**src/rtl/input_bank.sv**
```systemverilog
// input_bank: memory-mapped switch/button input block at 0x7800-0x780F.
// Registers: SW (RO), BTN debounced level (RO), PRESS (W1C), IRQ_MASK (RW [3:0]).

// Per-button debouncer: toggles its level after DEBOUNCE_CYCLES stable cycles.
module input_bank_deb #(
  parameter int DEBOUNCE_CYCLES = 500000
) (
  input  logic i_clk,
  input  logic i_rst_n,
  input  logic sync_i,
  output logic db_o
);
  localparam int CW = $clog2(DEBOUNCE_CYCLES);
  localparam logic [CW-1:0] CNT_MAX = CW'(DEBOUNCE_CYCLES - 1);

  logic [CW-1:0] cnt_q, cnt_d;
  logic          db_q, db_d;

  // Count while the input disagrees with the level; flip and restart at the limit.
  always_comb begin
    cnt_d = '0;
    db_d  = db_q;
    if (sync_i != db_q) begin
      if (cnt_q == CNT_MAX) db_d  = ~db_q;
      else                  cnt_d = cnt_q + 1'b1;
    end
  end

  // Counter and debounced level state.
  always_ff @(posedge i_clk or negedge i_rst_n) begin
    if (!i_rst_n) begin
      cnt_q <= '0;
      db_q  <= 1'b0;
    end else begin
      cnt_q <= cnt_d;
      db_q  <= db_d;
    end
  end

  assign db_o = db_q;
endmodule

module input_bank #(
  parameter int DEBOUNCE_CYCLES = 500000
) (
  input  logic        i_clk,
  input  logic        i_rst_n,
  input  logic [31:0] i_lsu_addr,
  input  logic        i_lsu_wren,
  input  logic        i_lsu_read,
  input  logic [31:0] i_st_data,
  input  logic [2:0]  funct3,
  input  logic        input_buf_en,
  input  logic [31:0] i_io_sw,
  input  logic [3:0]  i_io_btn,
  output logic [31:0] o_ld_data,
  output logic        o_btn_irq
);
  localparam int NUM_BTN = 4;

  logic [31:0]        sw_s1_q, sw_s2_q;
  logic [NUM_BTN-1:0] btn_s1_q, btn_s2_q;
  logic [NUM_BTN-1:0] db_lvl, db_prev_q;
  logic [NUM_BTN-1:0] press_q, press_d, mask_q, mask_d;
  logic               irq_q, irq_d;
  logic               lo_we;
  logic [1:0]         boff;
  logic [31:0]        rd_word, ld_d;
  logic [7:0]         rd_byte;

  assign boff = i_lsu_addr[1:0];

  // Two-flop synchronizers; buttons inverted so pressed reads as 1.
  always_ff @(posedge i_clk or negedge i_rst_n) begin
    if (!i_rst_n) begin
      sw_s1_q  <= '0;
      sw_s2_q  <= '0;
      btn_s1_q <= '0;
      btn_s2_q <= '0;
    end else begin
      sw_s1_q  <= i_io_sw;
      sw_s2_q  <= sw_s1_q;
      btn_s1_q <= ~i_io_btn;
      btn_s2_q <= btn_s1_q;
    end
  end

  genvar g;
  generate
    for (g = 0; g < NUM_BTN; g++) begin : g_deb
      input_bank_deb #(.DEBOUNCE_CYCLES(DEBOUNCE_CYCLES)) u_deb (
        .i_clk   (i_clk),
        .i_rst_n (i_rst_n),
        .sync_i  (btn_s2_q[g]),
        .db_o    (db_lvl[g])
      );
    end
  endgenerate

  // Only byte lane 0 holds register bits [3:0], and every store size puts
  // i_st_data[3:0] there, so the size code only decides whether lane 0 is hit.
  always_comb begin
    lo_we = 1'b0;
    case (funct3)
      3'b000:         lo_we = (boff == 2'd0);
      3'b001, 3'b010: lo_we = 1'b1;
      default:        lo_we = 1'b0;
    endcase
  end

  // PRESS: W1C clear first, then rising-edge set so a simultaneous set wins.
  always_comb begin
    press_d = press_q;
    mask_d  = mask_q;
    if (input_buf_en && i_lsu_wren && lo_we) begin
      if (i_lsu_addr[3:2] == 2'd2) press_d = press_q & ~i_st_data[3:0];
      if (i_lsu_addr[3:2] == 2'd3) mask_d  = i_st_data[3:0];
    end
    press_d = press_d | (db_lvl & ~db_prev_q);
    irq_d   = |(press_q & mask_q);
  end

  // Register state: edge-detect history, flags, mask and irq.
  always_ff @(posedge i_clk or negedge i_rst_n) begin
    if (!i_rst_n) begin
      db_prev_q <= '0;
      press_q   <= '0;
      mask_q    <= '0;
      irq_q     <= 1'b0;
    end else begin
      db_prev_q <= db_lvl;
      press_q   <= press_d;
      mask_q    <= mask_d;
      irq_q     <= irq_d;
    end
  end

  // Load path: pick register, then format per size/sign code.
  always_comb begin
    case (i_lsu_addr[3:2])
      2'd0:    rd_word = sw_s2_q;
      2'd1:    rd_word = {28'b0, db_lvl};
      2'd2:    rd_word = {28'b0, press_q};
      default: rd_word = {28'b0, mask_q};
    endcase
    rd_byte = rd_word[8*boff +: 8];
    case (funct3)
      3'b000:  ld_d = {{24{rd_byte[7]}}, rd_byte};
      3'b001:  ld_d = {{16{rd_word[15]}}, rd_word[15:0]};
      3'b010:  ld_d = rd_word;
      3'b100:  ld_d = {24'b0, rd_byte};
      3'b101:  ld_d = {16'b0, rd_word[15:0]};
      default: ld_d = '0;
    endcase
    o_ld_data = (input_buf_en && i_lsu_read) ? ld_d : 32'b0;
  end

  assign o_btn_irq = irq_q;

  logic unused_bits;
  assign unused_bits = ^{i_lsu_addr[31:4], i_st_data[31:4]};
endmodule

```
**config.mk**
```make
export PLATFORM = asap7
export DESIGN_NAME = input_bank
export DESIGN_NICKNAME = d
export VERILOG_FILES = /design/src/rtl/input_bank.sv
export SDC_FILE = /design/constraint.sdc
export NUM_CORES = 1
export LEC_CHECK = 0
export BUFFER_PORTS_ARGS = -buffer_cell BUFx4_ASAP7_75t_R
export CAP_MARGIN = 20
export CORE_AREA = 1 1 13.8 15.2
export CORNER = BC
export CTS_BUF_LIST = BUFx8_ASAP7_75t_R
export DETAILED_ROUTE_END_ITERATION = 10
export DIE_AREA = 0 0 14.8 16.2
export PLACE_DENSITY = 0.84
export SLEW_MARGIN = 20
export SYNTH_ARGS = -nofsm -noshare
export SYNTH_HDL_FRONTEND = slang
export SYNTH_HIERARCHICAL = 1
export SYNTH_MINIMUM_KEEP_SIZE = 0
export SYNTH_SLANG_ARGS = --single-unit
```
**constraint.sdc**
```tcl
# times in ps, capacitances in fF
create_clock -name i_clk -period 285 [get_ports i_clk]
set_input_delay 57 -clock i_clk [delete_from_list [all_inputs] [get_ports i_clk]]
set_output_delay 57 -clock i_clk [all_outputs]
set_load 2 [all_outputs]
```
==> results.tsv, run 1 <==
stage	metric	value	unit
layout	Largest register FFs	76	
worst_setup_path	crit path launch type	input pin	
sta	final hold vios	0	
detailed_routing	vias per cell	6.91	
global_route	vias in the first global route	6649	
clocking	clk buf depth	2	
yosys	simple-gate share of the synthesized area	0.190	
placement	Final HPWL DP	1430	µm
floorplanning	Core Region	179	µm²
sta	Slew Viols, Final	0	
global_route	GRT Total Usage	0.0995	
sta	relative slew slack	0.452	
yosys	Synth Area per Inst	0.164	µm²
worst_setup_path	crit path cell chain	BUFx4 -> INVx1 -> OR3x1 -> AO21x1 -> NOR2x1 -> OA21x2 -> BUFx4	
clocking	total CTS buffers	17	
power_and_ir_drop	Clk network pwr share	0.435	
yosys	post-synthesis xor/xnor area fraction	0.0349	
worst_setup_path	CP required	228	ps
detailed_routing	drt first pass iters	4	
yosys	Top FF cell, synth	DFFASRHQNx1	
clocking	CTS clk-pin slew, worst paths	15	ps
layout	design area	133	µm²
floorplanning	die extent in x	14.8	µm
sta	measured slew at the worst slew-check pin	175	ps
power_and_ir_drop	Design Power	1.49	mW
yosys	Compound-Gate Fraction of Synth Area	0.157	
worst_setup_path	Worst path slowest cell	AO21x1	
floorplanning	num ports	141	
clocking	# hold bufs at CTS	0	
global_route	first-pass GRT wire length	3100	µm
yosys	register bit total from synthesis	165	
sta	Setup-failing EPs final	0	
floorplanning	Rows	52	
worst_setup_path	critical path class	input pin to primary output	
status	outcome	completed	
power_and_ir_drop	switch share	0.303	
worst_setup_path	Max FO, Critical Path	9	
layout	Diodes inserted	0	
yosys	post-synthesis adder-cell area fraction	0	
layout	biggest regs	g_deb.u_deb/cnt_q x76, sw_s1_q x32, sw_s2_q x32	
power_and_ir_drop	Comb power frac	0.122	
detailed_routing	WL final	1900	µm
layout	Reg area	62.5	µm²
placement	Buffers on Ports	84	
power_and_ir_drop	Flop pwr share	0.443	
yosys	synthesis warning total	36	
clocking	CTS root buffer	BUFx8	
yosys	Synth cell types	32	
detailed_routing	antenna viol nets, final	0	
placement	final estimated routing congestion in global placement	0.609	
worst_setup_path	CP Capture Type	primary output	
detailed_routing	initial DRC count	261	
clocking	CTS tree	built	
worst_setup_path	most frequent cell on the critical path	BUFx4	
job	MaxCap Viol Count	0	
power_and_ir_drop	Leakage	60.2	nW
worst_hold_path	HP Class	input pin to register	
detailed_routing	detailed-route via count	7210	
layout	fillers	840	
placement	placed inst area	128	µm²
layout	share of cells above drive strength 1	0.284	
power_and_ir_drop	pwr/cell area	11200	nW/µm²
layout	P&R area growth vs syn	20.4	%
yosys	cell with the most instances after synthesis	DFFASRHQNx1	
sta	Final Cycle Share	0.952	
yosys	cell count after synthesis	672	
power_and_ir_drop	VDD IR max	5.56	mV
yosys	main area contributors after synthesis	DFFASRHQNx1, OAI21x1, OA211x2	
detailed_routing	routed len/inst	1.82	µm
sta	Max Freq	3.68	GHz
yosys	Post-Syn Area	110	µm²
placement	pre-CTS setup slack	14.9	ps
sta	PnR worst setup slack	13.6	ps
yosys	FFs w/ async S/R, synth	1.00	
worst_setup_path	Worst EP arrival	214	ps
power_and_ir_drop	Pint	1.04	mW
sta	skew final	3.56	ps
global_route	GR Overflow Total	0	
yosys	largest family of logic cells by synthesized area	simple AND/OR/NAND/NOR gates	
yosys	synth cell count leaders	DFFASRHQNx1, INVx1, OAI21x1, NAND2x1, OR3x1	
sta	RSZ-0062 raised after global routing	false	
floorplanning	Starting Density	0.616	
floorplanning	Die H	16.2	µm
layout	Top reg by flops	g_deb.u_deb/cnt_q	
detailed_routing	Residual DRC	0	
yosys	sequential-to-total area share from yosys stat	0.567	
yosys	share of the synthesized area in the top cell type	0.567	
power_and_ir_drop	Psw	0.452	mW
sta	setup TNS	0	ps
floorplanning	die footprint	240	µm²
worst_setup_path	slowest stage delay, CP	44	ps
layout	Multi-input gate area	42.1	µm²
clocking	Clock Latency Late Sink	48	ps
global_route	largest net degree at the start of global routing	62	
yosys	area leader, netlist	DFFASRHQNx1	
sta	Final min period	271	ps
clocking	Clock H-tree levels	4	
clocking	clk sink count	165	
layout	Final nets	1035	
[area by class of cell]
cell class / count / area share
Clock buffer: 19 / 0.0251
Tap cell: 104 / 0.0229
Inverter: 79 / 0.0262
Tie cell: 165 / 0.0544
Clock inverter: 12 / 0.00747
Multi-Input combinational cell: 401 / 0.317
Sequential cell: 165 / 0.471
Timing Repair Buffer: 98 / 0.0752
[power groups by stage]
stage               Clock, mW  Combinational, mW  Sequential [mW]
floorplan                   0              0.118            0.672
global placement            0              0.176            0.675
detailed placement          0              0.179            0.676
CTS                     0.654              0.181            0.662
global route            0.682              0.191            0.663
finish                  0.649              0.182            0.661
[metrics by stage]
step / std cells / utilization / hold WS, ps
2_1_floorplan: 832 / - / 30.8
3_3_place_gp: 1009 / 0.716 / 31.1
3_5_place_dp: 1009 / 0.716 / 31.3
4_1_cts: 1042 / 0.741 / 10.2
5_1_grt: 1043 / 0.741 / 7.67
6_report: 1043 / 0.741 / 11.2
[kinds of logic (layout without fill, tap and decap cells)]
logic type,Yosys count,after routing
AO/OA/AOI/OAI,152,152
buffers and inverters,101,208
AND/OR/NAND/NOR,225,225
other,5,165
flip-flops,165,165
XOR/XNOR,24,24
[critical path, delay by kind of cell]
kind | cells | cell delay [ps]
AND/OR/NAND/NOR | 2 | 45
buffers and inverters | 3 | 48
AO/OA/AOI/OAI | 2 | 61
[per-layer routing]
| metal | global-route usage | routed length [µm] | vias up | part of all wire |
|---|---|---|---|---|
| M3 | 0.206 | 1010 | 496 | 0.53 |
| M7 | 0 | 0 | - | 0 |
| M4 | 0.0264 | 187 | 67 | 0.098 |
| M2 | 0.224 | 636 | 3993 | 0.33 |
| M5 | 0.0333 | 66 | 0 | 0.035 |
| M1 | - | - | 2654 | - |
| M6 | 0 | 0 | 0 | 0 |
[cells in the final DEF (no fill, tap or decap), types with 21 or more instances in the layout]
cell type and n:
OR3x1 42, OR4x1 28, TIEHIx1 165, AND3x1 30, BUFx4 84, OA211x2 39, OA21x2 21, AND2x2 37
DFFASRHQNx1 165, INVx1 79, OAI21x1 59, NAND2x1 42
[timing repair]
action,4_1_cts,5_1_grt
setup buffers,2,1
gates resized for setup,0,1
pin swaps,0,0
setup endpoints to repair,8,12
[worst paths after layout]
path / from / endpoint / slack [ps] / cells after the start
max: funct3[1] / o_ld_data[9] / 14 / 7
min: i_io_sw[8] / sw_s1_q[8] / 11 / 1
max reg2reg: g_deb[2].u_deb/cnt_q[0] / g_deb[2].u_deb/cnt_q[8] / 73 / 4
min reg2reg: sw_s1_q[20] / sw_s2_q[20] / 29 / 1
max in group asynchronous: i_rst_n / sw_s2_q[15] / 160 / 2
min in group asynchronous: i_rst_n / sw_s2_q[8] / 16 / 1
Power figures use the tool's default switching activity.
==> inputs of run 2 (changes only) <==
--- a/config.mk
+++ b/config.mk
@@ -7,12 +7,12 @@
 export LEC_CHECK = 0
 export BUFFER_PORTS_ARGS = -buffer_cell BUFx4_ASAP7_75t_R
 export CAP_MARGIN = 20
-export CORE_AREA = 1 1 13.8 15.2
+export CORE_AREA = 1 1 15.3 16.9
 export CORNER = BC
 export CTS_BUF_LIST = BUFx8_ASAP7_75t_R
 export DETAILED_ROUTE_END_ITERATION = 10
-export DIE_AREA = 0 0 14.8 16.2
-export PLACE_DENSITY = 0.84
+export DIE_AREA = 0 0 16.3 17.9
+export PLACE_DENSITY = 0.7
 export SLEW_MARGIN = 20
 export SYNTH_ARGS = -nofsm -noshare
 export SYNTH_HDL_FRONTEND = slang
==> run 2 against run 1 <==
Against the previous run:
- total power grew 1.2%
- final area grew 0.76%
- final cell count grew 0.77%
- clock-buffer cell count shrank 2
- maximum frequency shrank 1.5%
- sequential cell count is the same
- largest cell class unchanged
==> results.tsv, run 2 (synthesis results as in run 1) <==
stage	metric	value	unit
power_and_ir_drop	pwr/cell area	11300	nW/µm²
clocking	CTS root buffer	BUFx8	
sta	Slew Viols, Final	0	
floorplanning	Core Region	223	µm²
floorplanning	Rows	58	
worst_setup_path	CP Capture Type	primary output	
placement	placed inst area	128	µm²
floorplanning	num ports	141	
job	MaxCap Viol Count	0	
layout	biggest regs	g_deb.u_deb/cnt_q x76, sw_s1_q x32, sw_s2_q x32	
global_route	GR Overflow Total	0	
layout	design area	134	µm²
clocking	CTS tree	built	
global_route	Most Used Layer, Global Route	M2	
power_and_ir_drop	Flop pwr share	0.437	
placement	Buffers on Ports	84	
sta	setup TNS	0	ps
global_route	vias in the first global route	6379	
worst_setup_path	CP required	228	ps
clocking	total CTS buffers	17	
floorplanning	Starting Density	0.494	
detailed_routing	vias per cell	6.62	
floorplanning	Die H	17.9	µm
global_route	largest net degree at the start of global routing	50	
sta	measured slew at the worst slew-check pin	93.1	ps
power_and_ir_drop	Pint	1.02	mW
clocking	Clock H-tree levels	4	
detailed_routing	antenna viol nets, final	0	
layout	share of cells above drive strength 1	0.281	
sta	PnR worst setup slack	9.47	ps
clocking	# hold bufs at CTS	0	
detailed_routing	initial DRC count	198	
detailed_routing	detailed-route via count	6956	
layout	P&R area growth vs syn	21.3	%
sta	final hold vios	0	
layout	Final nets	1030	
clocking	Clock Latency Late Sink	50	ps
sta	skew final	5.66	ps
layout	Diodes inserted	0	
placement	pre-CTS setup slack	16.1	ps
sta	Max Freq	3.63	GHz
worst_setup_path	crit path launch type	register	
status	outcome	completed	
detailed_routing	Residual DRC	0	
floorplanning	die footprint	292	µm²
sta	Final min period	276	ps
global_route	grt M4 use	0.0184	
placement	final estimated routing congestion in global placement	0.568	
power_and_ir_drop	Leakage	60.0	nW
worst_setup_path	Worst EP arrival	219	ps
clocking	CTS clk-pin slew, worst paths	16	ps
global_route	M3 Track Usage GR	0.150	
power_and_ir_drop	Psw	0.487	mW
power_and_ir_drop	VDD IR max	4.13	mV
worst_setup_path	crit path cell chain	AND2x2 -> AO21x1 -> OAI22x1 -> AND3x2 -> OA21x2 -> BUFx4	
layout	Top reg by flops	g_deb.u_deb/cnt_q	
detailed_routing	drt first pass iters	4	
global_route	first-pass GRT wire length	3030	µm
worst_setup_path	slowest stage delay, CP	49	ps
detailed_routing	routed len/inst	1.76	µm
floorplanning	die extent in x	16.3	µm
sta	relative slew slack	0.709	
power_and_ir_drop	Clk network pwr share	0.444	
detailed_routing	WL final	1850	µm
sta	Setup-failing EPs final	0	
global_route	GRT Total Usage	0.0786	
layout	most frequent cells in the layout	DFFASRHQNx1, TIEHIx1, BUFx4	
sta	RSZ-0062 raised after global routing	false	
clocking	clk buf depth	2	
worst_setup_path	Worst path slowest cell	DFFASRHQNx1	
power_and_ir_drop	Comb power frac	0.119	
worst_setup_path	Max FO, Critical Path	8	
clocking	clk sink count	165	
layout	Largest register FFs	76	
worst_hold_path	HP Class	input pin to register	
sta	Final Cycle Share	0.967	
power_and_ir_drop	switch share	0.322	
worst_setup_path	critical path class	register to primary output	
placement	Final HPWL DP	1350	µm
global_route	M2 GRT Util	0.192	
[run 2: power groups by stage]
stage,logic [mW],clock network (mW),registers (mW)
floorplan,0.118,0,0.672
global placement,0.178,0,0.675
detailed placement,0.178,0,0.675
CTS,0.179,0.680,0.661
global route,0.190,0.705,0.662
finish,0.179,0.671,0.660
[run 2: worst max-delay path: cells and delay by family (launching register included)]
| kind | cells | cell delay, ps |
|---|---|---|
| AO/OA/AOI/OAI | 3 | 52 |
| AND/OR/NAND/NOR | 2 | 50 |
| flip-flops | 1 | 49 |
| buffers and inverters | 1 | 18 |
[run 2: final cells by class]
cell class                 instances  area, µm²
clock buffer                      17       2.97
clock inverter                    15       2.32
fill                            1225       89.6
inverter                          79       3.47
multi-input combinational        401       42.1
sequential                       165       62.5
tap                              116       3.38
tie                              165       7.22
timing repair buffer              93       9.65
[run 2: path summary, 6_finish.rpt]
| path | start | cells after the start | to | slack, ps |
|---|---|---|---|---|
| min in group asynchronous | i_rst_n | 1 | g_deb[1].u_deb/cnt_q[14] | 18 |
| min reg2reg | sw_s1_q[26] | 1 | sw_s2_q[26] | 29 |
| max | sw_s2_q[31] | 6 | o_ld_data[9] | 9 |
| min | i_io_sw[17] | 1 | sw_s1_q[17] | 10 |
| max reg2reg | g_deb[3].u_deb/cnt_q[0] | 4 | g_deb[3].u_deb/cnt_q[8] | 72 |
| max in group asynchronous | i_rst_n | 2 | sw_s2_q[22] | 189 |
[run 2: layer usage]
metal	up-vias	routed length, µm
M7	-	0
M6	0	0
M5	2	72
M4	60	151
M3	303	898
M2	3946	725
M1	2645	-
[run 2: metrics by stage]
| stage | hold WS (ps) | power (mW) | utilization | cells |
|---|---|---|---|---|
| detailed placement | 31.1 | 0.853 | 0.575 | 1018 |
| global route | 6.57 | 1.56 | 0.599 | 1051 |
| floorplan | 30.8 | 0.790 | - | 832 |
| CTS | 8.87 | 1.52 | 0.599 | 1051 |
| global placement | 31.0 | 0.852 | 0.575 | 1018 |
| finish | 9.62 | 1.51 | 0.599 | 1051 |
[run 2: what timing repair did]
item / CTS / global route
setup buffers: 1 / 0
endpoints found under the hold margin: 0 / 0
gates cloned: 0 / 0
gates resized for setup: 0 / 1
endpoints found under the setup margin: 8 / 8
==> inputs of run 3 (changes only) <==
==> constraint.sdc (replaced) <==
# times in ps, capacitances in fF
create_clock -name i_clk -period 285 [get_ports i_clk]
set_input_delay 57 -clock i_clk [delete_from_list [all_inputs] [get_ports i_clk]]
set_output_delay 57 -clock i_clk [all_outputs]
set_load 1 [all_outputs]
==> run 3 against run 2 <==
Against the previous run:
- sequential power is essentially flat
- register-to-register slack barely moved
- final cell count rose by 0.19%
- first-iteration DRC count down 9.6%
- die area unchanged
- maximum frequency grew 0.92%
- critical path depth unchanged
- final area grew 0.88%
- core utilization increased by 0.53 points
- sequential cell count is the same
- via count is 1.0% higher
==> results.tsv, run 3 (synthesis results as in run 1) <==
stage	metric	value	unit
power_and_ir_drop	switch share	0.334	
floorplanning	Core Region	223	µm²
floorplanning	Rows	58	
detailed_routing	routed wl M4	163	µm
clocking	CTS root buffer	BUFx8	
layout	Largest register FFs	76	
global_route	GR Overflow Total	0	
worst_setup_path	critical path class	register to primary output	
sta	Final Cycle Share	0.958	
global_route	largest net degree at the start of global routing	51	
worst_setup_path	Worst EP arrival	216	ps
power_and_ir_drop	VDD IR max	4.09	mV
layout	most frequent cells in the layout	DFFASRHQNx1, TIEHIx1, BUFx4	
clocking	CTS tree	built	
detailed_routing	initial DRC count	179	
clocking	total CTS buffers	17	
layout	design area	135	µm²
floorplanning	Starting Density	0.494	
clocking	# hold bufs at CTS	0	
worst_setup_path	crit path launch type	register	
global_route	vias in the first global route	6509	
placement	final estimated routing congestion in global placement	0.573	
sta	Slew Viols, Final	0	
sta	relative slew slack	0.706	
floorplanning	die footprint	292	µm²
power_and_ir_drop	Leakage	60.5	nW
detailed_routing	routed len/inst	1.78	µm
sta	final hold vios	0	
detailed_routing	detailed-route via count	7028	
floorplanning	Die H	17.9	µm
power_and_ir_drop	Pint	1.04	mW
sta	Setup-failing EPs final	0	
power_and_ir_drop	pwr/cell area	11500	nW/µm²
clocking	clk buf depth	2	
detailed_routing	M3 wire length	917	µm
status	outcome	completed	
layout	Diodes inserted	0	
clocking	CTS clk-pin slew, worst paths	16	ps
placement	Final HPWL DP	1390	µm
worst_setup_path	Max FO, Critical Path	8	
worst_setup_path	CP Capture Type	primary output	
layout	Final nets	1032	
layout	Post-Route Utilization	0.604	
worst_hold_path	HP Class	input pin to register	
layout	biggest regs	g_deb.u_deb/cnt_q x76, sw_s1_q x32, sw_s2_q x32	
detailed_routing	WL final	1880	µm
detailed_routing	Residual DRC	0	
detailed_routing	antenna viol nets, final	0	
sta	Final min period	273	ps
placement	Buffers on Ports	84	
layout	Top reg by flops	g_deb.u_deb/cnt_q	
sta	RSZ-0062 raised after global routing	false	
sta	Max Freq	3.66	GHz
power_and_ir_drop	Clk network pwr share	0.461	
detailed_routing	M2 Wirelength	731	µm
clocking	Clock H-tree levels	4	
sta	measured slew at the worst slew-check pin	94.2	ps
detailed_routing	vias per cell	6.67	
power_and_ir_drop	Flop pwr share	0.424	
global_route	GRT Total Usage	0.0802	
layout	P&R area growth vs syn	22.3	%
clocking	clk sink count	165	
clocking	Clock Latency Late Sink	50	ps
floorplanning	die extent in x	16.3	µm
global_route	M2 GRT Util	0.193	
global_route	grt M4 use	0.0218	
job	MaxCap Viol Count	0	
detailed_routing	drt first pass iters	4	
worst_setup_path	CP required	228	ps
placement	placed inst area	128	µm²
global_route	first-pass GRT wire length	3070	µm
sta	skew final	4.24	ps
power_and_ir_drop	Psw	0.520	mW
global_route	M3 Track Usage GR	0.156	
global_route	Most Used Layer, Global Route	M2	
sta	setup TNS	0	ps
floorplanning	num ports	141	
power_and_ir_drop	Comb power frac	0.115	
layout	share of cells above drive strength 1	0.284	
run 3: changes by cell type in the layout (fill, tap and decap cells not counted):
cell | previous run | this run
CKINVDCx6p67 | 3 | 5
CKINVDCx8 | 0 | 3
INVx1 | 79 | 78
INVx3 | 2 | 0
BUFx6f | 5 | 4
BUFx3 | 4 | 7
CKINVDCx5p33 | 1 | 0
INVx4 | 4 | 3
run 3: routing by layer:
layer,part of all wire,vias up
M7,0,-
M6,0,0
M5,0.034,2
M4,0.087,60
M3,0.49,342
M2,0.39,3975
M1,-,2649
run 3: path summary, 6_finish.rpt:
kind / from / slack (ps) / endpoint / cells past startpoint
hold / removal: i_io_sw[2] / 10 / sw_s1_q[2] / 1
setup reg to reg: g_deb[1].u_deb/cnt_q[0] / 73 / g_deb[1].u_deb/cnt_q[8] / 4
hold reg to reg: sw_s1_q[9] / 28 / sw_s2_q[9] / 1
max in group asynchronous: i_rst_n / 191 / sw_s2_q[2] / 2
setup / recovery: sw_s2_q[31] / 12 / o_ld_data[9] / 6
min in group asynchronous: i_rst_n / 22 / g_deb[1].u_deb/cnt_q[14] / 1
run 3: worst max-delay path, stage by stage, from the launching register on:
cell,delay [ps]
DFFASRHQNx1,48
AND2x2,19
AO21x1,17
OAI22x1,14
AND3x2,31
OA21x2,20
BUFx4,17
run 3: final cells by class:
class	instances	area, µm²
clock inverters	15	3.38
inverters	79	3.47
fillers	1186	88.4
clock buffers	17	2.97
tie cells	165	7.22
repair buffers	95	9.77
well taps	116	3.38
flip-flops and latches	165	62.5
multi-input cells	401	42.1
run 3: power by group through the flow:
stage	logic [mW]	registers, mW	clock network, mW
after detailed placement	0.178	0.675	0
after global routing	0.189	0.661	0.752
final	0.179	0.659	0.717
after floorplan	0.116	0.672	0
after global placement	0.177	0.675	0
after CTS	0.179	0.660	0.726
run 3: through the flow:
stage	worst slack (ps)	std cells	hold slack, ps	total power, mW
floorplan	54.8	832	30.8	0.788
global placement	16.6	1020	30.9	0.851
detailed placement	16.3	1020	31.1	0.853
CTS	2.49	1053	7.32	1.57
global route	4.30	1053	6.64	1.60
finish	12.0	1053	10.1	1.55
run 3: timing repair:
action | 4_1_cts | 5_1_grt
cloned | 0 | 0
setup buffers | 1 | 0
setup endpoints to repair | 3 | 8
resized for setup | 0 | 1
